Note: the PDK is modified. The flow below ran on ASAP7 with modified .lib files, in which the cells' delays, pin capacitances and power were randomly rescaled. The results are therefore not those of the original ASAP7. The other PDK files (.lef, .gds, wire RC) are unchanged.

`config.mk`:
```
export PLATFORM = asap7
export DESIGN_NAME = memory_stage
export DESIGN_NICKNAME = d
export VERILOG_FILES = /design/src/rtl/memory_stage_pkg.sv /design/src/rtl/memory_stage_align.sv /design/src/rtl/memory_stage.sv
export SDC_FILE = /design/constraint.sdc
export NUM_CORES = 1
export LEC_CHECK = 0
export BC_NLDM_LIB_FILES = /design/modified/asap7sc7p5t_AO_RVT_FF_nldm_211120.lib /design/modified/asap7sc7p5t_INVBUF_RVT_FF_nldm_220122.lib /design/modified/asap7sc7p5t_OA_RVT_FF_nldm_211120.lib /design/modified/asap7sc7p5t_SIMPLE_RVT_FF_nldm_211120.lib /design/modified/asap7sc7p5t_SEQ_RVT_FF_nldm_220123.lib
export BUFFER_PORTS_ARGS = -buffer_cell BUFx2_ASAP7_75t_R
export CAP_MARGIN = 20
export CELL_PAD_IN_SITES_DETAIL_PLACEMENT = 0
export CELL_PAD_IN_SITES_GLOBAL_PLACEMENT = 1
export CORE_MARGIN = 1.5
export CORE_UTILIZATION = 36
export CORNER = BC
export CTS_BUF_LIST = BUFx2_ASAP7_75t_R BUFx4_ASAP7_75t_R BUFx8_ASAP7_75t_R
export DETAILED_ROUTE_END_ITERATION = 10
export HOLD_SLACK_MARGIN = 2.0
export PLACE_DENSITY_LB_ADDON = 0.3
export SKIP_LAST_GASP = 1
export SLEW_MARGIN = 40
export SYNTH_ARGS = -nofsm -noshare
export SYNTH_HDL_FRONTEND = slang
export SYNTH_SLANG_ARGS = --single-unit
```
`constraint.sdc`:
```
# times in ps, capacitances in fF
create_clock -name clock -period 120 [get_ports clock]
set_clock_uncertainty 5 [all_clocks]
set_input_delay 24 -clock clock [delete_from_list [all_inputs] [get_ports clock]]
set_output_delay 24 -clock clock [all_outputs]
set_load 1 [all_outputs]
```
`src/rtl/memory_stage_pkg.sv`:
```
// rtl/memory_stage_pkg.sv - shared types and constants for the memory pipeline stage
package memory_stage_pkg;

    typedef enum logic {ST_IDLE, ST_ACCESS} state_t;

    typedef enum logic [1:0] {SIZE_BYTE, SIZE_HALF, SIZE_WORD} size_t;

    localparam logic [3:0] BE_NONE    = 4'b0000;
    localparam logic [3:0] BE_BYTE0   = 4'b1000;
    localparam logic [3:0] BE_HALF_HI = 4'b1100;
    localparam logic [3:0] BE_HALF_LO = 4'b0011;
    localparam logic [3:0] BE_WORD    = 4'b1111;

    function automatic logic is_misaligned(input size_t size, input logic [1:0] lo);
        case (size)
            SIZE_HALF: is_misaligned = lo[0];
            SIZE_WORD: is_misaligned = |lo;
            default:   is_misaligned = 1'b0;
        endcase
    endfunction

endpackage

```
`src/rtl/memory_stage_align.sv`:
```
// rtl/memory_stage_align.sv - big-endian store lane replication and load lane select/extend
module mem_align
    import memory_stage_pkg::*;
(
    input  size_t       size,
    input  logic [1:0]  addr_lo,
    input  logic        is_unsigned,
    input  logic [31:0] store_data,
    input  logic [31:0] rdata,
    output logic [31:0] wdata,
    output logic [3:0]  be,
    output logic [31:0] load_data
);

    logic [7:0]  lane_b;
    logic [15:0] lane_h;

    // addr_lo == 0 selects the most significant byte
    always_comb begin
        case (addr_lo)
            2'd0:    lane_b = rdata[31:24];
            2'd1:    lane_b = rdata[23:16];
            2'd2:    lane_b = rdata[15:8];
            default: lane_b = rdata[7:0];
        endcase
    end

    assign lane_h = addr_lo[1] ? rdata[15:0] : rdata[31:16];

    always_comb begin
        wdata     = store_data;
        be        = BE_WORD;
        load_data = rdata;
        case (size)
            SIZE_BYTE: begin
                wdata     = {4{store_data[7:0]}};
                be        = BE_BYTE0 >> addr_lo;
                load_data = is_unsigned ? {24'b0, lane_b} : {{24{lane_b[7]}}, lane_b};
            end
            SIZE_HALF: begin
                wdata     = {2{store_data[15:0]}};
                be        = addr_lo[1] ? BE_HALF_LO : BE_HALF_HI;
                load_data = is_unsigned ? {16'b0, lane_h} : {{16{lane_h[15]}}, lane_h};
            end
            default: ;
        endcase
    end

endmodule

```
`src/rtl/memory_stage.sv`:
```
// rtl/memory_stage.sv - pipeline M stage: data-memory access, stall generation, writeback register
module memory_stage
    import memory_stage_pkg::*;
#(
    parameter int ADDR_W = 32
) (
    input  logic              clock,
    input  logic              reset_n,
    input  logic              ex_valid,
    input  logic [31:0]       ex_aluOut,
    input  logic [31:0]       ex_rBOut,
    input  logic              ex_dmwe,
    input  logic              ex_rwd,
    input  logic              ex_rwe,
    input  logic [4:0]        ex_rd,
    input  logic              ex_dm_byte,
    input  logic              ex_dm_half,
    input  logic              ex_unsigned,
    output logic              dm_req,
    output logic              dm_we,
    output logic [ADDR_W-1:0] dm_addr,
    output logic [31:0]       dm_wdata,
    output logic [3:0]        dm_be,
    input  logic              dm_ack,
    input  logic [31:0]       dm_rdata,
    output logic              mem_stall,
    output logic [31:0]       mx_bypass,
    output logic [4:0]        mx_rd,
    output logic              mx_rwe,
    output logic              mx_is_load,
    output logic              mem_misaligned,
    output logic              wb_valid,
    output logic [31:0]       wb_data,
    output logic [4:0]        wb_rd,
    output logic              wb_rwe
);

    state_t      state;
    logic        m_valid, m_dmwe, m_rwd, m_rwe, m_unsigned;
    logic [31:0] m_alu, m_rb;
    logic [4:0]  m_rd;
    size_t       m_size;

    size_t       ex_size;
    logic        ex_mem, ex_bad, in_access;
    logic [31:0] st_wdata, ld_data;
    logic [3:0]  st_be;

    assign ex_size   = ex_dm_byte ? SIZE_BYTE : (ex_dm_half ? SIZE_HALF : SIZE_WORD);
    assign ex_mem    = ex_valid && (ex_dmwe || ex_rwd);
    assign ex_bad    = is_misaligned(ex_size, ex_aluOut[1:0]);
    assign in_access = (state == ST_ACCESS);
    assign mem_stall = in_access && !dm_ack;

    always_ff @(posedge clock or negedge reset_n) begin
        if (!reset_n) begin
            m_valid    <= 1'b0;
            m_alu      <= '0;
            m_rb       <= '0;
            m_dmwe     <= 1'b0;
            m_rwd      <= 1'b0;
            m_rwe      <= 1'b0;
            m_rd       <= '0;
            m_size     <= SIZE_WORD;
            m_unsigned <= 1'b0;
        end else if (!mem_stall) begin
            m_valid    <= ex_valid;
            m_alu      <= ex_aluOut;
            m_rb       <= ex_rBOut;
            m_dmwe     <= ex_dmwe;
            m_rwd      <= ex_rwd;
            m_rwe      <= ex_rwe;
            m_rd       <= ex_rd;
            m_size     <= ex_size;
            m_unsigned <= ex_unsigned;
        end
    end

    // A misaligned op never enters ACCESS; its pulse lasts while it sits in M
    always_ff @(posedge clock or negedge reset_n) begin
        if (!reset_n) begin
            state          <= ST_IDLE;
            mem_misaligned <= 1'b0;
        end else if (!mem_stall) begin
            state          <= (ex_mem && !ex_bad) ? ST_ACCESS : ST_IDLE;
            mem_misaligned <= ex_mem && ex_bad;
        end else begin
            mem_misaligned <= 1'b0;
        end
    end

    // Stalled cycles hand a bubble to writeback so an entry is seen only once
    always_ff @(posedge clock or negedge reset_n) begin
        if (!reset_n) begin
            wb_valid <= 1'b0;
            wb_rwe   <= 1'b0;
            wb_data  <= '0;
            wb_rd    <= '0;
        end else if (mem_stall) begin
            wb_valid <= 1'b0;
            wb_rwe   <= 1'b0;
        end else begin
            wb_valid <= m_valid;
            wb_rwe   <= m_valid && m_rwe && !mem_misaligned;
            wb_rd    <= m_rd;
            wb_data  <= (in_access && m_rwd) ? ld_data : m_alu;
        end
    end

    mem_align u_align (
        .size        (m_size),
        .addr_lo     (m_alu[1:0]),
        .is_unsigned (m_unsigned),
        .store_data  (m_rb),
        .rdata       (dm_rdata),
        .wdata       (st_wdata),
        .be          (st_be),
        .load_data   (ld_data)
    );

    assign dm_req     = in_access;
    assign dm_we      = in_access && m_dmwe;
    assign dm_addr    = {m_alu[ADDR_W-1:2], 2'b00};
    assign dm_wdata   = st_wdata;
    assign dm_be      = in_access ? st_be : BE_NONE;

    assign mx_bypass  = m_alu;
    assign mx_rd      = m_rd;
    assign mx_rwe     = m_valid && m_rwe;
    assign mx_is_load = m_valid && m_rwd;

endmodule

```
`asap7_excerpts/config.mk`:
```
# Some lines of asap7/config.mk
# A value set with ?= is a default, which the design's own settings replace.
export DONT_USE_CELLS          = *x1p*_ASAP7* *xp*_ASAP7*
export DONT_USE_CELLS          += SDF* ICG*
export PLACE_DENSITY ?= 0.60
export MIN_ROUTING_LAYER       ?= M2
export MIN_CLK_ROUTING_LAYER   ?= M4
export MAX_ROUTING_LAYER       ?= M7
```
`asap7_excerpts/tech.lef`:
```
# Some lines of asap7/lef/asap7_tech_1x_201209.lef
LAYER M1
  TYPE ROUTING ;
  DIRECTION VERTICAL ;
  PITCH 0.036 ;
  WIDTH 0.018 ;
END M1
LAYER M2
  TYPE ROUTING ;
  DIRECTION HORIZONTAL ;
  WIDTH 0.018 ;
  PITCH 0.045 0.036 ;
END M2
LAYER M3
  TYPE ROUTING ;
  DIRECTION VERTICAL ;
  PITCH 0.036 ;
  WIDTH 0.018 ;
END M3
LAYER M4
  TYPE ROUTING ;
  DIRECTION HORIZONTAL ;
  PITCH 0.048 ;
  WIDTH 0.024 ;
END M4
LAYER M5
  TYPE ROUTING ;
  DIRECTION VERTICAL ;
  PITCH 0.048 ;
  WIDTH 0.024 ;
END M5
LAYER M6
  TYPE ROUTING ;
  DIRECTION HORIZONTAL ;
  PITCH 0.064 ;
  WIDTH 0.032 ;
END M6
LAYER M7
  TYPE ROUTING ;
  DIRECTION VERTICAL ;
  PITCH 0.064 ;
  WIDTH 0.032 ;
  TYPE ROUTING ;
  DIRECTION VERTICAL ;
END M7
# Some lines of asap7/lef/asap7sc7p5t_28_R_1x_220121a.lef
SITE asap7sc7p5t
  CLASS CORE ;
  SIZE 0.054 BY 0.270 ;
END asap7sc7p5t
```
`asap7_excerpts/setRC.tcl`:
```
# Some lines of asap7/setRC.tcl
# Resistance in kohm and capacitance in fF, per um of wire. Final timing uses extracted values instead.
set_layer_rc -layer M2 -resistance 4.62311E-02 -capacitance 1.84542E-01
set_layer_rc -layer M3 -resistance 3.63251E-02 -capacitance 1.53955E-01
set_layer_rc -layer M4 -resistance 2.03083E-02 -capacitance 1.89434E-01
set_layer_rc -layer M5 -resistance 1.93005E-02 -capacitance 1.71593E-01
set_layer_rc -layer M6 -resistance 1.18619E-02 -capacitance 1.76146E-01
set_layer_rc -layer M7 -resistance 1.25311E-02 -capacitance 1.47030E-01
set_wire_rc -signal -resistance 3.23151E-02 -capacitance 1.73323E-01
set_wire_rc -clock -resistance 5.13971E-02 -capacitance 1.44549E-01
```
`asap7_excerpts/modified/cells.lib`:
```
/* modified .lib (not the original values) */
/* An excerpt, not the whole library; the values are the modified ones that the flow read. Cells:
   for some kinds of gate, the type with the most instances after synthesis of run 1. Some cells of
   the worst setup path after synthesis of run 1 are included. Delay tables are given for some arcs
   of that path, cut to the rows and columns near its slews and loads. Where several tables fit an
   arc's edges, the slowest sets its delay; tables that set no delay on this path are left out.
   Further tables are examples, with their first few index points only. All files have the units and
   conditions of the first. Everything else is left out. */
/* /design/modified/asap7sc7p5t_AO_RVT_FF_nldm_211120.lib (modified) */
library (asap7sc7p5t_AO_RVT_FF_nldm_211120) {
  delay_model : table_lookup;
  capacitive_load_unit (1,ff);
  leakage_power_unit : "1pW";
  time_unit : "1ps";
  voltage_unit : "1V";
  nom_voltage : 0.77;
  lu_table_template (delay_template_7x7_x1) {
    variable_1 : input_net_transition;
    variable_2 : total_output_net_capacitance;
  }
  power_lut_template (power_template_7x7_x1) {
    variable_1 : input_transition_time;
    variable_2 : total_output_net_capacitance;
  }
  cell (AO21x1_ASAP7_75t_R) {
    area : 0.08748;
    leakage_power () {
      value : 85.2957;
    }
    pin (Y) {
      direction : output;
      function : "(A1 * A2) + (B)";
      max_capacitance : 46.08;
      timing () {
        related_pin : "A1";
        timing_sense : positive_unate;
        timing_type : combinational;
        cell_rise (delay_template_7x7_x1) {
          index_1 ("5, 10");
          index_2 ("0.72, 1.44");
          values ( \
            "11.4441, 13.5553", \
            "12.259, 14.3736" \
          );
        }
      }
      internal_power () {
        related_pin : "B";
        when : "(!A1 * !A2)";
        rise_power (power_template_7x7_x1) {
          index_1 ("5, 10, 20");
          index_2 ("0.72, 1.44");
          values ( \
            "0.176879, 0.185201", \
            "0.168386, 0.175234", \
            "0.163414, 0.16962" \
          );
        }
      }
    }
    pin (A1) {
      direction : input;
      capacitance : 0.620008;
    }
    pin (A2) {
      direction : input;
      capacitance : 0.634173;
    }
    pin (B) {
      direction : input;
      capacitance : 0.634463;
    }
  }
}
/* /design/modified/asap7sc7p5t_INVBUF_RVT_FF_nldm_220122.lib (modified) */
library (asap7sc7p5t_INVBUF_RVT_FF_nldm_211120) {
  lu_table_template (delay_template_7x7_x1) {
    variable_1 : input_net_transition;
    variable_2 : total_output_net_capacitance;
  }
  cell (BUFx2_ASAP7_75t_R) {
    area : 0.0729;
    leakage_power () {
      value : 79.1505;
    }
    pin (Y) {
      direction : output;
      function : "A";
      max_capacitance : 92.16;
      timing () {
        related_pin : "A";
        timing_sense : positive_unate;
        timing_type : combinational;
        cell_fall (delay_template_7x7_x1) {
          index_1 ("10, 20");
          index_2 ("11.52, 23.04");
          values ( \
            "15.9436, 23.6235", \
            "17.7076, 25.3834" \
          );
        }
      }
    }
    pin (A) {
      direction : input;
      capacitance : 0.594353;
    }
  }
  cell (INVx1_ASAP7_75t_R) {
    area : 0.04374;
    leakage_power () {
      value : 22.179;
    }
    pin (Y) {
      direction : output;
      function : "!A";
      max_capacitance : 46.08;
      timing () {
        related_pin : "A";
        timing_sense : negative_unate;
        timing_type : combinational;
        cell_rise (delay_template_7x7_x1) {
          index_1 ("5, 10, 20");
          index_2 ("0.72, 1.44, 2.88");
          values ( \
            "2.72847, 3.76594, 5.79746", \
            "3.50493, 4.64938, 6.67175", \
            "4.60376, 6.12394, 8.51938" \
          );
        }
      }
    }
    pin (A) {
      direction : input;
      capacitance : 0.827296;
    }
  }
}
/* /design/modified/asap7sc7p5t_OA_RVT_FF_nldm_211120.lib (modified) */
library (asap7sc7p5t_OA_RVT_FF_nldm_211120) {
  lu_table_template (delay_template_7x7_x1) {
    variable_1 : input_net_transition;
    variable_2 : total_output_net_capacitance;
  }
  cell (OA21x2_ASAP7_75t_R) {
    area : 0.10206;
    leakage_power () {
      value : 159.831;
    }
    pin (Y) {
      direction : output;
      function : "(A1 * B) + (A2 * B)";
      max_capacitance : 92.16;
      timing () {
        related_pin : "B";
        timing_sense : positive_unate;
        timing_type : combinational;
        when : "(A1 * A2)";
        cell_fall (delay_template_7x7_x1) {
          index_1 ("5, 10");
          index_2 ("1.44, 2.88");
          values ( \
            "6.73256, 7.85786", \
            "7.63301, 8.74438" \
          );
        }
      }
    }
    pin (A1) {
      direction : input;
      capacitance : 0.822415;
    }
    pin (A2) {
      direction : input;
      capacitance : 0.862492;
    }
    pin (B) {
      direction : input;
      capacitance : 0.846307;
    }
  }
}
/* /design/modified/asap7sc7p5t_SIMPLE_RVT_FF_nldm_211120.lib (modified) */
library (asap7sc7p5t_SIMPLE_RVT_FF_nldm_250407) {
  lu_table_template (delay_template_7x7) {
    variable_1 : input_net_transition;
    variable_2 : total_output_net_capacitance;
  }
  power_lut_template (power_template_7x7) {
    variable_1 : input_transition_time;
    variable_2 : total_output_net_capacitance;
  }
  cell (AND2x2_ASAP7_75t_R) {
    area : 0.08748;
    cell_leakage_power : 81.3367;
    leakage_power () {
      value : 81.3367;
    }
    pin (Y) {
      direction : output;
      function : "(A * B)";
      max_capacitance : 92.16;
      timing () {
        related_pin : "A";
        timing_sense : positive_unate;
        timing_type : combinational;
        cell_rise (delay_template_7x7) {
          index_1 ("5, 10");
          index_2 ("1.44, 2.88, 5.76");
          values ( \
            "13.1938, 15.453, 19.3501", \
            "14.0745, 16.3315, 20.2235" \
          );
        }
      }
      internal_power () {
        related_pin : "B";
        rise_power (power_template_7x7) {
          index_1 ("5, 10, 20");
          index_2 ("1.44, 2.88, 5.76");
          values ( \
            "0.721843, 0.745947, 0.769149", \
            "0.710927, 0.731997, 0.757546", \
            "0.697191, 0.710224, 0.73759" \
          );
        }
      }
    }
    pin (A) {
      direction : input;
      capacitance : 0.548561;
    }
    pin (B) {
      direction : input;
      capacitance : 0.559701;
    }
  }
  cell (NAND2x1_ASAP7_75t_R) {
    area : 0.08748;
    cell_leakage_power : 67.9112;
    leakage_power () {
      value : 67.9112;
    }
    pin (Y) {
      direction : output;
      function : "(!A) + (!B)";
      max_capacitance : 46.08;
      timing () {
        related_pin : "B";
        timing_sense : negative_unate;
        timing_type : combinational;
        cell_rise (delay_template_7x7) {
          index_1 ("5, 10, 20, 40");
          index_2 ("5.76, 11.52");
          values ( \
            "19.3637, 34.0858", \
            "20.9806, 35.7497", \
            "24.2678, 39.0905", \
            "30.9299, 45.8353" \
          );
        }
      }
    }
    pin (A) {
      direction : input;
      capacitance : 1.32715;
    }
    pin (B) {
      direction : input;
      capacitance : 1.32908;
    }
  }
  cell (NOR2x1_ASAP7_75t_R) {
    area : 0.08748;
    cell_leakage_power : 46.7904;
    leakage_power () {
      value : 46.7904;
    }
    pin (Y) {
      direction : output;
      function : "(!A * !B)";
      max_capacitance : 46.08;
      timing () {
        related_pin : "A";
        timing_sense : negative_unate;
        timing_type : combinational;
        cell_rise (delay_template_7x7) {
          index_1 ("5, 10");
          index_2 ("0.72, 1.44, 2.88");
          values ( \
            "5.28561, 6.75721, 9.63547", \
            "6.23502, 7.75359, 10.6463" \
          );
        }
      }
    }
    pin (A) {
      direction : input;
      capacitance : 0.980496;
    }
    pin (B) {
      direction : input;
      capacitance : 0.993771;
    }
  }
  cell (OR2x2_ASAP7_75t_R) {
    area : 0.08748;
    cell_leakage_power : 90.7792;
    leakage_power () {
      value : 90.7792;
    }
    pin (Y) {
      direction : output;
      function : "(A) + (B)";
      max_capacitance : 92.16;
      timing () {
        related_pin : "A";
        timing_sense : positive_unate;
        timing_type : combinational;
        cell_rise (delay_template_7x7) {
          index_1 ("5, 10, 20");
          index_2 ("1.44, 2.88, 5.76");
          values ( \
            "9.71292, 11.3145, 14.1379", \
            "10.7742, 12.3716, 15.2003", \
            "12.7744, 14.3718, 17.193" \
          );
        }
      }
    }
    pin (A) {
      direction : input;
      capacitance : 0.505225;
    }
    pin (B) {
      direction : input;
      capacitance : 0.503397;
    }
  }
  cell (TIEHIx1_ASAP7_75t_R) {
    area : 0.04374;
    cell_leakage_power : 0.579447;
    leakage_power () {
      value : 0.579447;
    }
    pin (H) {
      direction : output;
      function : "1";
    }
  }
}
/* /design/modified/asap7sc7p5t_SEQ_RVT_FF_nldm_220123.lib (modified) */
library (asap7sc7p5t_SEQ_RVT_FF_nldm_220123) {
  lu_table_template (delay_template_7x7) {
    variable_1 : input_net_transition;
    variable_2 : total_output_net_capacitance;
  }
  power_lut_template (passive_power_template_7x1) {
    variable_1 : input_transition_time;
  }
  cell (DFFASRHQNx1_ASAP7_75t_R) {
    area : 0.37908;
    leakage_power () {
      value : 133.47;
    }
    pin (QN) {
      direction : output;
      function : "IQN";
      max_capacitance : 46.08;
      timing () {
        related_pin : "CLK";
        timing_sense : non_unate;
        timing_type : rising_edge;
        cell_fall (delay_template_7x7) {
          index_1 ("5, 10");
          index_2 ("1.44, 2.88");
          values ( \
            "22.2424, 25.7161", \
            "23.0878, 26.562" \
          );
        }
      }
    }
    pin (CLK) {
      direction : input;
      capacitance : 0.457868;
      internal_power () {
        when : "(!D * !RESETN * !SETN * !QN)";
        rise_power (passive_power_template_7x1) {
          index_1 ("5, 10");
          values ( \
            "0.54189, 0.534049" \
          );
        }
      }
    }
    pin (D) {
      direction : input;
      capacitance : 0.56732;
    }
    pin (RESETN) {
      direction : input;
      capacitance : 0.730647;
    }
    pin (SETN) {
      direction : input;
      capacitance : 1.05966;
    }
    ff (IQN,IQNN) {
      clear : "!SETN";
      clocked_on : "CLK";
      next_state : "!D";
      preset : "!RESETN";
    }
  }
}
```
Results with the modified .lib:
Word level (Yosys, flattened, before mapping) --
Index checks and enable logic that the tools add are counted.
Operators by class: eq/ne operators 5, shifts and indexed selects 1, muxes and demuxes 17, reductions and logical operators 16
Operator list (count):
- 32-bit case mux with 2 select lines | 2
- 32-bit two-way mux | 3
- 8-bit case mux with 3 select lines | 1
- 16-bit two-way mux | 1
- 1-bit logical AND | 9
- 4-bit two-way mux | 2
- 4-bit case mux with 2 select lines | 1
- 2-bit by 1-bit == test with 1-bit output (second input constant) | 3
- 2-bit == test (second input constant) | 2
- 2-bit logical NOT | 2
- 1-bit two-way mux | 4
- 2-bit two-way mux | 2
- 4-bit by 2-bit right shift with 4-bit output (first input constant) | 1
- 1-bit logical NOT | 3
- 1-bit case mux with 2 select lines | 1
- 2-bit OR reduction | 1
- 1-bit logical OR | 1
Word-level totals: register bits after elaboration 117, output and inout bits 150, logic and storage cells 54

Longest topological paths before layout --
Gate-level depths: netlist of run 1.
word-level depth 7, mapped depth 8, depth with buffers taken out 5

Modules after synthesis --
Synthesis of run 1 repeated with hierarchy kept, for this count alone.
Unflattened totals: cell total of the unflattened synthesis 767, area total of the unflattened synthesis 100.719 sq um
Modules (own cells, without submodules):
- memory_stage | instances 1, cells each 572, area an instance 82.115 sq um, sequential area each 44.352 sq um
- mem_align | instances 1, cells each 195, area an instance 18.604 sq um, sequential area each 0.000 sq um

Least setup slack after synthesis of run 1 --
No wires, ideal clock.
kind flip-flop to output port, start register m_size[0], end output port dm_wdata[14], arrival 105.0 ps, data required time 91.0 ps, path slack -14.0 ps, stages on the path, launching flop included 6, path through DFFASRHQNx1 -> BUFx2 -> NAND2x1 -> BUFx2 -> NAND2x1 -> OA21x2
On the way: cells in the longest elaborated chain, start to end 2, elaborated cells on any way between the ends 3, those cells by class 1 x eq/ne; 1 x mux; 1 x reduce/logical
RTL lines:
- start: declaration | line memory_stage.sv:42 | size_t m_size;
- start signal: assignment | line memory_stage.sv:74 | m_size <= ex_size;
- 2-bit by 1-bit == test with 1-bit output or 2-bit logical NOT (tied branches) | line memory_stage_align.sv:34 | case (size)
- 32-bit case mux with 2 select lines * | line memory_stage_align.sv:34
- end: declaration | line memory_stage.sv:22 | output logic [31:0] dm_wdata,
Every way passes the cells marked *; elsewhere a longest branch is shown, timed or not.

Worst setup path in the final report of run 1 --
start register m_size[0], end output port dm_wdata[9]
Same word-level chain as after synthesis.

The excerpt's cells in the synthesized netlist of run 1 --
Cells by type:
- DFFASRHQNx1 | count 117, total area 44.352 sq um
- INVx1 | count 115, total area 5.030 sq um
- AO21x1 | count 114, total area 9.973 sq um
- BUFx2 | count 82, total area 5.978 sq um
- AND2x2 | count 77, total area 6.736 sq um
- OA21x2 | count 60, total area 6.124 sq um
- NAND2x1 | count 33, total area 2.887 sq um
- NOR2x1 | count 10, total area 0.875 sq um
- OR2x2 | count 2, total area 0.175 sq um
- TIEHIx1 | count 1, total area 0.044 sq um
- types not in the excerpt (18) | count 99, total area 12.801 sq um
- all cells | count 710, total area 94.974 sq um

Slew, load and delay along the worst setup path after synthesis of run 1 --
No wires, ideal clock.
Start of the path: kind flip-flop to output port, launch clock arrival 0.0 ps
Arcs:
- DFFASRHQNx1 | timing arc CLK->QN, transitions rise->fall, input transition 0.0 ps, load 2.28 fF, cell delay 23.4 ps, output arrival 23.4 ps
- BUFx2 | timing arc A->Y, transitions fall->fall, input transition 13.0 ps, load 11.75 fF, cell delay 16.6 ps, output arrival 40.1 ps
- NAND2x1 | timing arc B->Y, transitions fall->rise, input transition 18.1 ps, load 8.56 fF, cell delay 30.8 ps, output arrival 70.9 ps
- BUFx2 | timing arc A->Y, transitions rise->rise, input transition 54.2 ps, load 9.55 fF, cell delay 19.5 ps, output arrival 90.4 ps
- NAND2x1 | timing arc B->Y, transitions rise->fall, input transition 18.2 ps, load 0.84 fF, cell delay 7.4 ps, output arrival 97.8 ps
- OA21x2 | timing arc B->Y, transitions fall->fall, input transition 9.4 ps, load 1.00 fF, cell delay 7.2 ps, output arrival 105.0 ps
End of the path: arrival 105.0 ps, data required time 91.0 ps, path slack -14.0 ps

Results with the modified .lib:
==> results by group, run 1 <==
Setup path
  • CP Data Arrival Time: 118 ps
  • WS Path Type: flip-flop to output port
  • CP max FO: 8
  • R2R depth: 11
  • R2r setup slk: -21 ps
  • Worst setup EP type: output port
  • Worst setup path endpoint: dm_wdata[9]
  • Reg-to-reg endpoint: wb_data[15]
  • Req. time, crit path: 91 ps
  • Crit. Startpoint: m_size[0]
  • Crit path launch type: flip-flop
  • Crit Reg-Reg Startpoint: m_size[0]

Yosys
  • Mean post-synth cell area: 0.134 µm²
  • Cell area after synthesis: 95.0 µm²
  • Async S/R FF share, synth: 100%
  • Synth Warn #: 1
  • Register area share after synthesis: 46.7%
  • Cell variety after synth: 28
  • #FFs+latches synth: 117
  • Main synth FF type: DFFASRHQNx1
  • Cells after synthesis: 710

Route
  • Detail Route Antenna Nets: 0
  • Post-Route WL: 2890 µm
  • Vias per Instance: 6.29
  • Wire length per cell: 2.19 µm
  • Total iterations of the first detailed-routing run: 4
  • DR iter-0 viols: 142
  • Post-route DRC violation count: 0
  • Vias: 8275

Timing
  • Worst-margin pin slew: 78.7 ps
  • WHS: 3.10 ps
  • Worst rel slew slack: 75.4%
  • Final min period: 147 ps
  • Unrepaired setup endpoints after global routing: yes
  • Pins over their slew limit: 0
  • Post-route setup TNS: -1216 ps
  • Final period utilization: 123%
  • Final Hold Viols: 0
  • Setup slack after layout: -27.4 ps
  • Top achievable clock speed: 6790 MHz
  • Setup violators final: 64

Global routing
  • GRT Total Usage: 9.17%
  • Largest net degree at the start of global routing: 42
  • Vias in the first global route: 7637
  • GRT overflow: 0
  • Global-route wire length before repair: 4220 µm

Power
  • Static leakage: 0.0660 µW
  • Design Power: 6160 µW
  • Peak VDD IR: 16900 µV
  • Power Dens Cells: 44400 nW/µm²

Place
  • IO Port Bufs: 258
  • Placement Setup Slack: -11.1 ps
  • DP Wirelength: 2200 µm
  • Routability cong.: 0.579

Die
  • Die height: 19.2 µm
  • Die ar.: 370 µm²
  • IO Count: 261
  • # rows: 59
  • Starting Density: 36.8%
  • Die width: 19.2 µm
  • Core area: 258 µm²

Outcome
  • Run status: finished with violations
  • Failing checks: setup timing

Clock tree
  • TritonCTS clock tree: built
  • H-tree levels: 4
  • CTS root buffer: BUFx4
  • TritonCTS Sinks: 117
  • Reg clk slew, reported paths: 7 ps
  • Worst-Skew Late Latency: 32 ps
  • Clock buffer depth: 2
  • Number of CTS-inserted buffers: 17

Worst hold path
  • Hold/Removal Path Class: input pin to asynchronous set/reset pin

Cells and area
  • P&R area growth vs syn: 46.1%
  • Most frequent cells in the layout: BUFx2, DFFASRHQNx1, TIEHIx1
  • Most common cell after layout, fill and taps aside: BUFx2
  • Post-layout nets: 1297
  • Diode count: 0
  • Fillers: 1531
  • Share of cells above drive strength 1: 53.5%

Flow run
  • Max_cap viols: 0
[worst max-delay path, cell delays in order, from the launching register on]
cell         delay [ps]
DFFASRHQNx1          23
BUFx6f                8
BUFx12f               7
NAND2x2               9
BUFx6f               10
NAND2x2               8
OA21x2                8
BUFx2                 7
[power breakdown]
part	total (µW)	internal (µW)	leakage, µW	switching (µW)
sequential	2530	2380	0.00961	147
clock	1580	1010	0.00322	573
combinational	2050	1220	0.0532	824
total	6160	4610	0.0660	1540
[area by class of cell]
| class | count | area [µm²] | share of cell area (%) |
|---|---|---|---|
| Inverter | 115 | 5.13 | 3.70 |
| Clock inverter | 8 | 0.496 | 0.357 |
| Tie cell | 119 | 5.21 | 3.75 |
| Timing Repair Buffer | 428 | 36.0 | 26.0 |
| Sequential cell | 117 | 44.4 | 32.0 |
| Multi-Input combinational cell | 388 | 40.3 | 29.0 |
| Clock buffer | 23 | 3.85 | 2.77 |
| Tap cell | 118 | 3.44 | 2.48 |
[worst min path at each step]
| stage | end | slack, ps | cells past startpoint |
|---|---|---|---|
| after floorplan | m_size[1] | 5 | 0 |
| after global placement | wb_data[15] | 16 | 1 |
| after detailed placement | wb_data[15] | 16 | 1 |
| after CTS | mx_bypass[19] | 4 | 3 |
| after global routing | mx_bypass[19] | 3 | 3 |
| final | mx_bypass[19] | 3 | 3 |
[cells in the mapped netlist (3+ instances only)]
cell	number	area, µm²
AND3x1	3	0.262
AO221x1	14	2.04
OA211x2	9	1.05
NOR2x1	10	0.875
DFFASRHQNx1	117	44.4
AND2x4	3	0.437
OAI21x1	8	0.933
AO22x2	8	1.17
AND2x2	77	6.74
AOI21x1	8	0.933
OA21x2	60	6.12
AOI22x1	16	2.33
AO22x1	16	2.10
BUFx2	82	5.98
AO21x1	114	9.97
INVx1	115	5.03
BUFx3	4	0.350
NAND2x1	33	2.89
[through the flow]
step	std cells	area (µm²)	util, %
2_1_floorplan	827	100	-
3_3_place_gp	1173	122	47.3
3_5_place_dp	1173	122	47.3
4_1_cts	1299	136	52.6
5_1_grt	1316	139	53.8
6_report	1316	139	53.8
[logic make-up after synthesis]
kind of cell	after synthesis	share of synthesized area (%)
compound gates	256	28.5
buf+inv	203	12.3
flops	117	46.7
other cells	2	0.0921
simple gates	132	12.4
[sequential cells by signal, summed over array words and instances (netlist names)]
| signal | flops |
|---|---|
| m_valid | 1 |
| m_size | 2 |
| m_dmwe | 1 |
| m_rb | 32 |
| m_rwe | 1 |
| wb_data | 32 |
| wb_valid | 1 |
| m_rwd | 1 |
| wb_rd | 5 |
| dm_req | 1 |
| m_unsigned | 1 |
| mx_bypass | 32 |
| mem_misaligned | 1 |
| mx_rd | 5 |
| wb_rwe | 1 |
[routing by layer]
metal / GRT usage, % / part of all wire [%] / wire, µm
M2: 20.1 / 37 / 1060
M3: 17.7 / 47 / 1340
M4: 4.47 / 12 / 347
M5: 2.90 / 4.6 / 133
M6: 0 / 0 / 0
M7: 0 / 0 / 0
[what timing repair did]
item,in CTS,in global routing
hold endpoints to repair,84,0
gates cloned,2,4
setup buffers,16,16
pin swaps,15,33
gates resized for setup,52,45
endpoints found under the setup margin,60,82
hold buffers,78,0
(Power assumes the default switching activity.)
==> run 2, diff against run 1 <==
--- a/config.mk
+++ b/config.mk
@@ -5,13 +5,14 @@
 export SDC_FILE = /design/constraint.sdc
 export NUM_CORES = 1
 export LEC_CHECK = 0
+export ABC_AREA = 1
 export BC_NLDM_LIB_FILES = /design/modified/asap7sc7p5t_AO_RVT_FF_nldm_211120.lib /design/modified/asap7sc7p5t_INVBUF_RVT_FF_nldm_220122.lib /design/modified/asap7sc7p5t_OA_RVT_FF_nldm_211120.lib /design/modified/asap7sc7p5t_SIMPLE_RVT_FF_nldm_211120.lib /design/modified/asap7sc7p5t_SEQ_RVT_FF_nldm_220123.lib
 export BUFFER_PORTS_ARGS = -buffer_cell BUFx2_ASAP7_75t_R
 export CAP_MARGIN = 20
 export CELL_PAD_IN_SITES_DETAIL_PLACEMENT = 0
 export CELL_PAD_IN_SITES_GLOBAL_PLACEMENT = 1
 export CORE_MARGIN = 1.5
-export CORE_UTILIZATION = 36
+export CORE_UTILIZATION = 37
 export CORNER = BC
 export CTS_BUF_LIST = BUFx2_ASAP7_75t_R BUFx4_ASAP7_75t_R BUFx8_ASAP7_75t_R
 export DETAILED_ROUTE_END_ITERATION = 10
Results with the modified .lib:
==> results by group, run 2 <==
Power
  • Design Power: 6040 µW (was 6160 µW)
  • Static leakage: 0.0598 µW (was 0.0660 µW)
  • Peak VDD IR: 13500 µV (was 16900 µV)
  • Power Dens Cells: 43300 nW/µm² (was 44400 nW/µm²)

Route
  • Max Used Layer: M5 (unchanged)
  • M3 WL: 1220 µm (was 1340 µm)
  • Wl on M2: 1120 µm (was 1060 µm)
  • Vias per Instance: 6.07 (was 6.29)
  • DR iter-0 viols: 191 (was 142)
  • Total iterations of the first detailed-routing run: 3 (was 4)
  • Post-Route WL: 2790 µm (was 2890 µm)
  • Vias: 8314 (was 8275)
  • Post-route DRC violation count: 0 (unchanged)
  • M4 wire len: 309 µm (was 347 µm)
  • Wire length per cell: 2.03 µm (was 2.19 µm)
  • Detail Route Antenna Nets: 0 (unchanged)

Flow run
  • Max_cap viols: 0 (unchanged)

Worst hold path
  • Hold/Removal Path Class: input pin to asynchronous set/reset pin (unchanged)

Place
  • Placed Cells incl. Taps: 1246 (was 1173)
  • Routability cong.: 0.586 (was 0.579)
  • DP Wirelength: 2190 µm (was 2200 µm)
  • IO Port Bufs: 258 (unchanged)
  • Post-DP Area: 126 µm² (was 122 µm²)

Clock tree
  • CTS root buffer: BUFx4 (unchanged)
  • Clock buffer depth: 2 (unchanged)
  • TritonCTS clock tree: built (unchanged)
  • H-tree levels: 4 (unchanged)
  • Number of CTS-inserted buffers: 17 (unchanged)
  • TritonCTS Sinks: 117 (unchanged)
  • Reg clk slew, reported paths: 7 ps (about the same)
  • Worst-Skew Late Latency: 32 ps (about the same)

Setup path
  • Reg-to-reg endpoint: m_rb[29] (was wb_data[15])
  • Crit path launch type: flip-flop (unchanged)
  • Worst setup path endpoint: dm_wdata[28] (was dm_wdata[9])
  • R2R depth: 9 (was 11)
  • CP Data Arrival Time: 120 ps (was 118 ps)
  • WS Path Type: flip-flop to output port (unchanged)
  • Req. time, crit path: 91 ps (about the same)
  • Crit Reg-Reg Startpoint: dm_req (was m_size[0])
  • CP max FO: 6 (was 8)
  • R2r setup slk: 2 ps (was -21 ps)
  • Worst setup EP type: output port (unchanged)
  • Crit. Startpoint: m_size[1] (was m_size[0])

Timing
  • Worst-margin pin slew: 60.9 ps (was 78.7 ps)
  • Top achievable clock speed: 6700 MHz (was 6790 MHz)
  • Setup slack after layout: -29.2 ps (was -27.4 ps)
  • Setup violators final: 28 (was 64)
  • Final Hold Viols: 0 (unchanged)
  • Worst rel slew slack: 81.0% (was 75.4%)
  • Final period utilization: 124% (was 123%)
  • Final min period: 149 ps (was 147 ps)
  • Pins over their slew limit: 0 (unchanged)
  • Unrepaired setup endpoints after global routing: yes (unchanged)

Global routing
  • Global-route wire length before repair: 4320 µm (was 4220 µm)
  • GRT Total Usage: 8.88% (was 9.17%)
  • Largest net degree at the start of global routing: 34 (was 42)
  • Vias in the first global route: 7821 (was 7637)
  • GRT overflow: 0 (unchanged)

Cells and area
  • Most common cell after layout, fill and taps aside: BUFx2 (unchanged)
  • Most frequent cells in the layout: BUFx2, AO21x1, INVx1 (was BUFx2, DFFASRHQNx1, TIEHIx1)
  • Diode count: 0 (unchanged)
  • Share of cells above drive strength 1: 38.2% (was 53.5%)
  • P&R area growth vs syn: 39.2% (was 46.1%)
  • Post-layout nets: 1348 (was 1297)
  • Cell Count, Final, Fillers Out: 1369 (was 1316)
  • Design area: 140 µm² (was 139 µm²)

Yosys
  • Count leader, synth: AO21x1 (was DFFASRHQNx1)
  • Most instantiated cells after synthesis: AO21x1, INVx1, NOR2x1 (was DFFASRHQNx1, INVx1, AO21x1)
  • Synth Warn #: 1 (unchanged)
  • Cell area after synthesis: 100 µm² (was 95.0 µm²)
  • Cell variety after synth: 27 (was 28)
  • #FFs+latches synth: 117 (unchanged)
  • Cells after synthesis: 788 (was 710)
  • Yosys top cell area share: 44.2% (was 46.7%)
  • Dominant cell type by area after synthesis: DFFASRHQNx1 (unchanged)
  • Async S/R FF share, synth: 100% (unchanged)
  • Register area share after synthesis: 44.2% (was 46.7%)
  • Main synth FF type: DFFASRHQNx1 (unchanged)
  • Mean post-synth cell area: 0.127 µm² (was 0.134 µm²)
  • Synth top area cells: DFFASRHQNx1, AO21x1, NOR2x1, INVx1, OAI21x1 (was DFFASRHQNx1, AO21x1, AND2x2, OA21x2, BUFx2)

Die
  • IO Count: 261 (unchanged)
  • Core area: 266 µm² (was 258 µm²)
  • Die width: 19.5 µm (was 19.2 µm)
  • Die height: 19.5 µm (was 19.2 µm)
  • Starting Density: 37.7% (was 36.8%)
  • # rows: 60 (was 59)
  • Die ar.: 379 µm² (was 370 µm²)

Outcome
  • Run status: finished with violations (unchanged)
  • Failing checks: setup timing (unchanged)
[run 2: cell types whose count changed after synthesis, sizes merged, moves of 18 or more]
cell   previous run  this run
OA21             60        10
AND2             80         1
OAI21             8        48
AOI21             8        26
AO21            114       155
INV             115       144
AO22             24         0
NOR2             10       128
[run 2: worst max-delay path: stages (launching register included)]
cell and delay, ps:
DFFASRHQNx1 28, INVx4 4, NOR2x2 6, INVx3 5, BUFx6f 8, NOR2x2 6
AOI21x1 10, OA21x2 9, INVx1 2, BUFx3 6
[run 2: logic make-up after synthesis]
kind of cell | synth area share (%)
AOI/OAI and AO/OA | 25.4
buffers and inverters | 13.2
and+or+nand+nor | 17.0
DFF | 44.2
other | 0.0872
[run 2: worst min-delay path by stage]
stage | startpoint | to | cells past startpoint
after floorplan | reset_n | m_size[1] | 0
after global placement | wb_data[7] | wb_data[7] | 2
after detailed placement | wb_data[7] | wb_data[7] | 2
after CTS | dm_rdata[3] | wb_data[3] | 5
after global routing | reset_n | mx_bypass[5] | 2
final | reset_n | mx_bypass[5] | 2
[run 2: power breakdown]
part	internal [µW]	switching (µW)
Sequential	2370	148
Clock	981	574
Combinational	1030	929
[run 2: routing by layer]
layer  up-vias  global-route usage, %
M6           0                      0
M2        4443                   21.4
M3         531                   15.8
M7           -                      0
M5           0                   3.01
M4         136                   3.84
M1        3204                      -
[run 2: area by class of cell]
class | instances | area, µm²
inverter | 144 | 6.46
clock inverter | 8 | 0.510
tap | 120 | 3.50
clock buffer | 23 | 3.75
tie | 119 | 5.21
sequential | 117 | 44.4
multi-input combinational | 439 | 43.2
timing repair buffer | 399 | 32.6
fill | 1540 | 126
[run 2: through the flow]
stage / setup WS, ps / hold WS [ps] / TNS [ps] / util, %
5_1_grt: -35.3 / 2.18 / -901 / 52.5
3_3_place_gp: -0.172 / 21.5 / -0.223 / 47.5
6_report: -29.2 / 2.54 / -711 / 52.5
3_5_place_dp: -0.414 / 21.2 / -1.16 / 47.5
2_1_floorplan: -2.07 / 4.81 / -12.8 / -
4_1_cts: -28.5 / 2.86 / -698 / 52.1
[run 2: what timing repair did]
action	CTS	global route
pin swaps	4	4
hold buffers	78	0
cloned	2	1
resized for setup	30	23
setup buffers	10	2
setup endpoints to repair	29	68
hold endpoints to repair	96	0
==> run 3, diff against run 2 <==
--- a/config.mk
+++ b/config.mk
@@ -17,7 +17,7 @@
 export CTS_BUF_LIST = BUFx2_ASAP7_75t_R BUFx4_ASAP7_75t_R BUFx8_ASAP7_75t_R
 export DETAILED_ROUTE_END_ITERATION = 10
 export HOLD_SLACK_MARGIN = 2.0
-export PLACE_DENSITY_LB_ADDON = 0.3
+export PLACE_DENSITY = 0.81
 export SKIP_LAST_GASP = 1
 export SLEW_MARGIN = 40
 export SYNTH_ARGS = -nofsm -noshare
Results with the modified .lib:
==> results by group, run 3 (synthesis results as in run 2) <==
Setup path
  • Reg-to-reg endpoint: wb_data[9] (was m_rb[29])
  • CP Data Arrival Time: 120 ps (about the same)
  • Crit Reg-Reg Startpoint: dm_req (unchanged)
  • R2r setup slk: 0.2 ps (was 2 ps)
  • Worst setup EP type: output port (unchanged)
  • Critical-path cell list: INVx4 > NOR2x2 > INVx3 > BUFx6f > NOR2x2 > AOI21x1 > OA21x2 > INVx1 > BUFx3 (unchanged)
  • Most frequent CP cell: NOR2x2 (unchanged)
  • CP max FO: 5 (was 6)
  • Req. time, crit path: 91 ps (about the same)
  • Critical path's slowest cell: DFFASRHQNx1 (unchanged)
  • CP peak stage delay: 28 ps (about the same)
  • R2R depth: 7 (was 9)
  • WS Path Type: flip-flop to output port (unchanged)
  • Crit path launch type: flip-flop (unchanged)

Place
  • DP Wirelength: 2200 µm (was 2190 µm)
  • Placed Cells incl. Taps: 1243 (was 1246)
  • Placement Setup Slack: -7.30 ps (was -0.414 ps)
  • Routability cong.: 0.581 (was 0.586)
  • Post-DP Area: 126 µm² (about the same)
  • IO Port Bufs: 258 (unchanged)

Die
  • Die height: 19.5 µm (unchanged)
  • Die ar.: 379 µm² (unchanged)
  • IO Count: 261 (unchanged)
  • # rows: 60 (unchanged)
  • Die width: 19.5 µm (unchanged)
  • Starting Density: 37.7% (unchanged)
  • Core area: 266 µm² (unchanged)

Cells and area
  • Share of cells above drive strength 1: 40.0% (was 38.2%)
  • P&R area growth vs syn: 41.3% (was 39.2%)
  • Most common cell after layout, fill and taps aside: BUFx2 (unchanged)
  • Most frequent cells in the layout: BUFx2, AO21x1, INVx1 (unchanged)
  • Post-layout nets: 1352 (was 1348)
  • Cell Count, Final, Fillers Out: 1372 (was 1369)
  • Diode count: 0 (unchanged)
  • Design area: 142 µm² (was 140 µm²)

Power
  • Design Power: 6070 µW (was 6040 µW)
  • Internal power: 4370 µW (was 4390 µW)
  • Sequential Power Share: 41.5% (was 41.7%)
  • Clock Power Share: 24.8% (was 25.8%)
  • Power Dens Cells: 42800 nW/µm² (was 43300 nW/µm²)
  • Net Switching: 1700 µW (was 1650 µW)
  • Logic pwr share: 33.7% (was 32.5%)
  • Static leakage: 0.0614 µW (was 0.0598 µW)
  • Peak VDD IR: 15100 µV (was 13500 µV)
  • Net Sw Frac: 27.9% (was 27.4%)

Clock tree
  • TritonCTS Sinks: 117 (unchanged)
  • Worst-Skew Late Latency: 32 ps (about the same)
  • CTS root buffer: BUFx4 (unchanged)
  • H-tree levels: 4 (unchanged)
  • Number of CTS-inserted buffers: 17 (unchanged)
  • Reg clk slew, reported paths: 8 ps (was 7 ps)
  • Clock buffer depth: 2 (unchanged)
  • TritonCTS clock tree: built (unchanged)

Global routing
  • Vias in the first global route: 7801 (was 7821)
  • GRT Total Usage: 8.88% (about the same)
  • Largest net degree at the start of global routing: 41 (was 34)
  • Global-route wire length before repair: 4330 µm (was 4320 µm)
  • GRT overflow: 0 (unchanged)

Flow run
  • Max_cap viols: 0 (unchanged)

Route
  • Detail Route Antenna Nets: 0 (unchanged)
  • DR iter-0 viols: 130 (was 191)
  • Vias per Instance: 6.17 (was 6.07)
  • Vias: 8467 (was 8314)
  • Total iterations of the first detailed-routing run: 3 (unchanged)
  • Post-Route WL: 2870 µm (was 2790 µm)
  • Wire length per cell: 2.09 µm (was 2.03 µm)
  • Post-route DRC violation count: 0 (unchanged)

Timing
  • Final min period: 149 ps (about the same)
  • Worst rel slew slack: 82.8% (was 81.0%)
  • Top achievable clock speed: 6700 MHz (about the same)
  • Pins over their slew limit: 0 (unchanged)
  • Final Hold Viols: 0 (unchanged)
  • Worst-margin pin slew: 55.1 ps (was 60.9 ps)
  • Setup slack after layout: -29.2 ps (about the same)
  • Final period utilization: 124% (about the same)
  • WHS: 2.61 ps (was 2.54 ps)
  • Unrepaired setup endpoints after global routing: yes (unchanged)
  • Setup violators final: 28 (unchanged)

Outcome
  • Run status: finished with violations (unchanged)
  • Failing checks: setup timing (unchanged)

Worst hold path
  • Hold wc startpoint: dm_rdata[5]
  • WHS Endpoint: wb_data[5]
  • Hold Path Stages: 5
  • Hold/Removal Path Class: input pin to flip-flop (was input pin to asynchronous set/reset pin)
[run 3: cell type report]
class	instances	area [µm²]
Clock buffer	21	3.50
Fill cell	1486	124
Timing Repair Buffer	403	33.2
Sequential cell	117	44.4
Tap cell	120	3.50
Clock inverter	9	0.569
Multi-Input combinational cell	439	45.0
Tie cell	119	5.21
Inverter	144	6.44
[run 3: worst max-delay path, delay by kind of cell, from the launching register on]
| family | cells | cell delay (ps) |
|---|---|---|
| AO/OA/AOI/OAI | 2 | 18 |
| flip-flops | 1 | 28 |
| buffers and inverters | 5 | 27 |
| AND/OR/NAND/NOR | 2 | 12 |
[run 3: repair_timing]
| item | in CTS | in global routing |
|---|---|---|
| endpoints found under the hold margin | 85 | 0 |
| setup buffers | 15 | 8 |
| resized for setup | 35 | 52 |
| hold buffers | 76 | 0 |
| pin swaps | 6 | 29 |
| cloned | 0 | 3 |
| endpoints found under the setup margin | 45 | 41 |
[run 3: worst max path at each step]
stage            startpoint           end  cells after the start
5_1_grt           m_size[1]  dm_wdata[29]                      9
4_1_cts           m_size[1]  dm_wdata[29]                      9
6_report          m_size[1]  dm_wdata[29]                      9
3_5_place_dp   mx_bypass[1]   wb_data[29]                      7
3_3_place_gp   mx_bypass[1]   wb_data[30]                      8
2_1_floorplan     m_size[0]  dm_wdata[28]                      8
[run 3: through the flow]
stage / setup TNS (ps) / utilization, %
final: -685 / 53.3
after detailed placement: -121 / 47.5
after CTS: -741 / 52.0
after floorplan: -12.8 / -
after global placement: -101 / 47.5
after global routing: -857 / 53.3
[run 3: layer usage]
layer  share of wire (%)  vias up  global-route usage, %  wire [µm]
M7                     0        -                      0          0
M2                    37     4550                   19.9       1080
M5                   4.7        0                   2.75        135
M4                    12      133                   4.24        358
M6                     0        0                      0          0
M1                     -     3206                      -          -
M3                    45      578                   16.8       1300
[run 3: power groups by stage]
stage	logic (µW)	clock network [µW]	registers, µW
final	2040	1510	2520
after global routing	2140	1570	2530
after CTS	1980	1530	2520
after detailed placement	1820	0	2540
after global placement	1820	0	2540
after floorplan	1270	0	2520
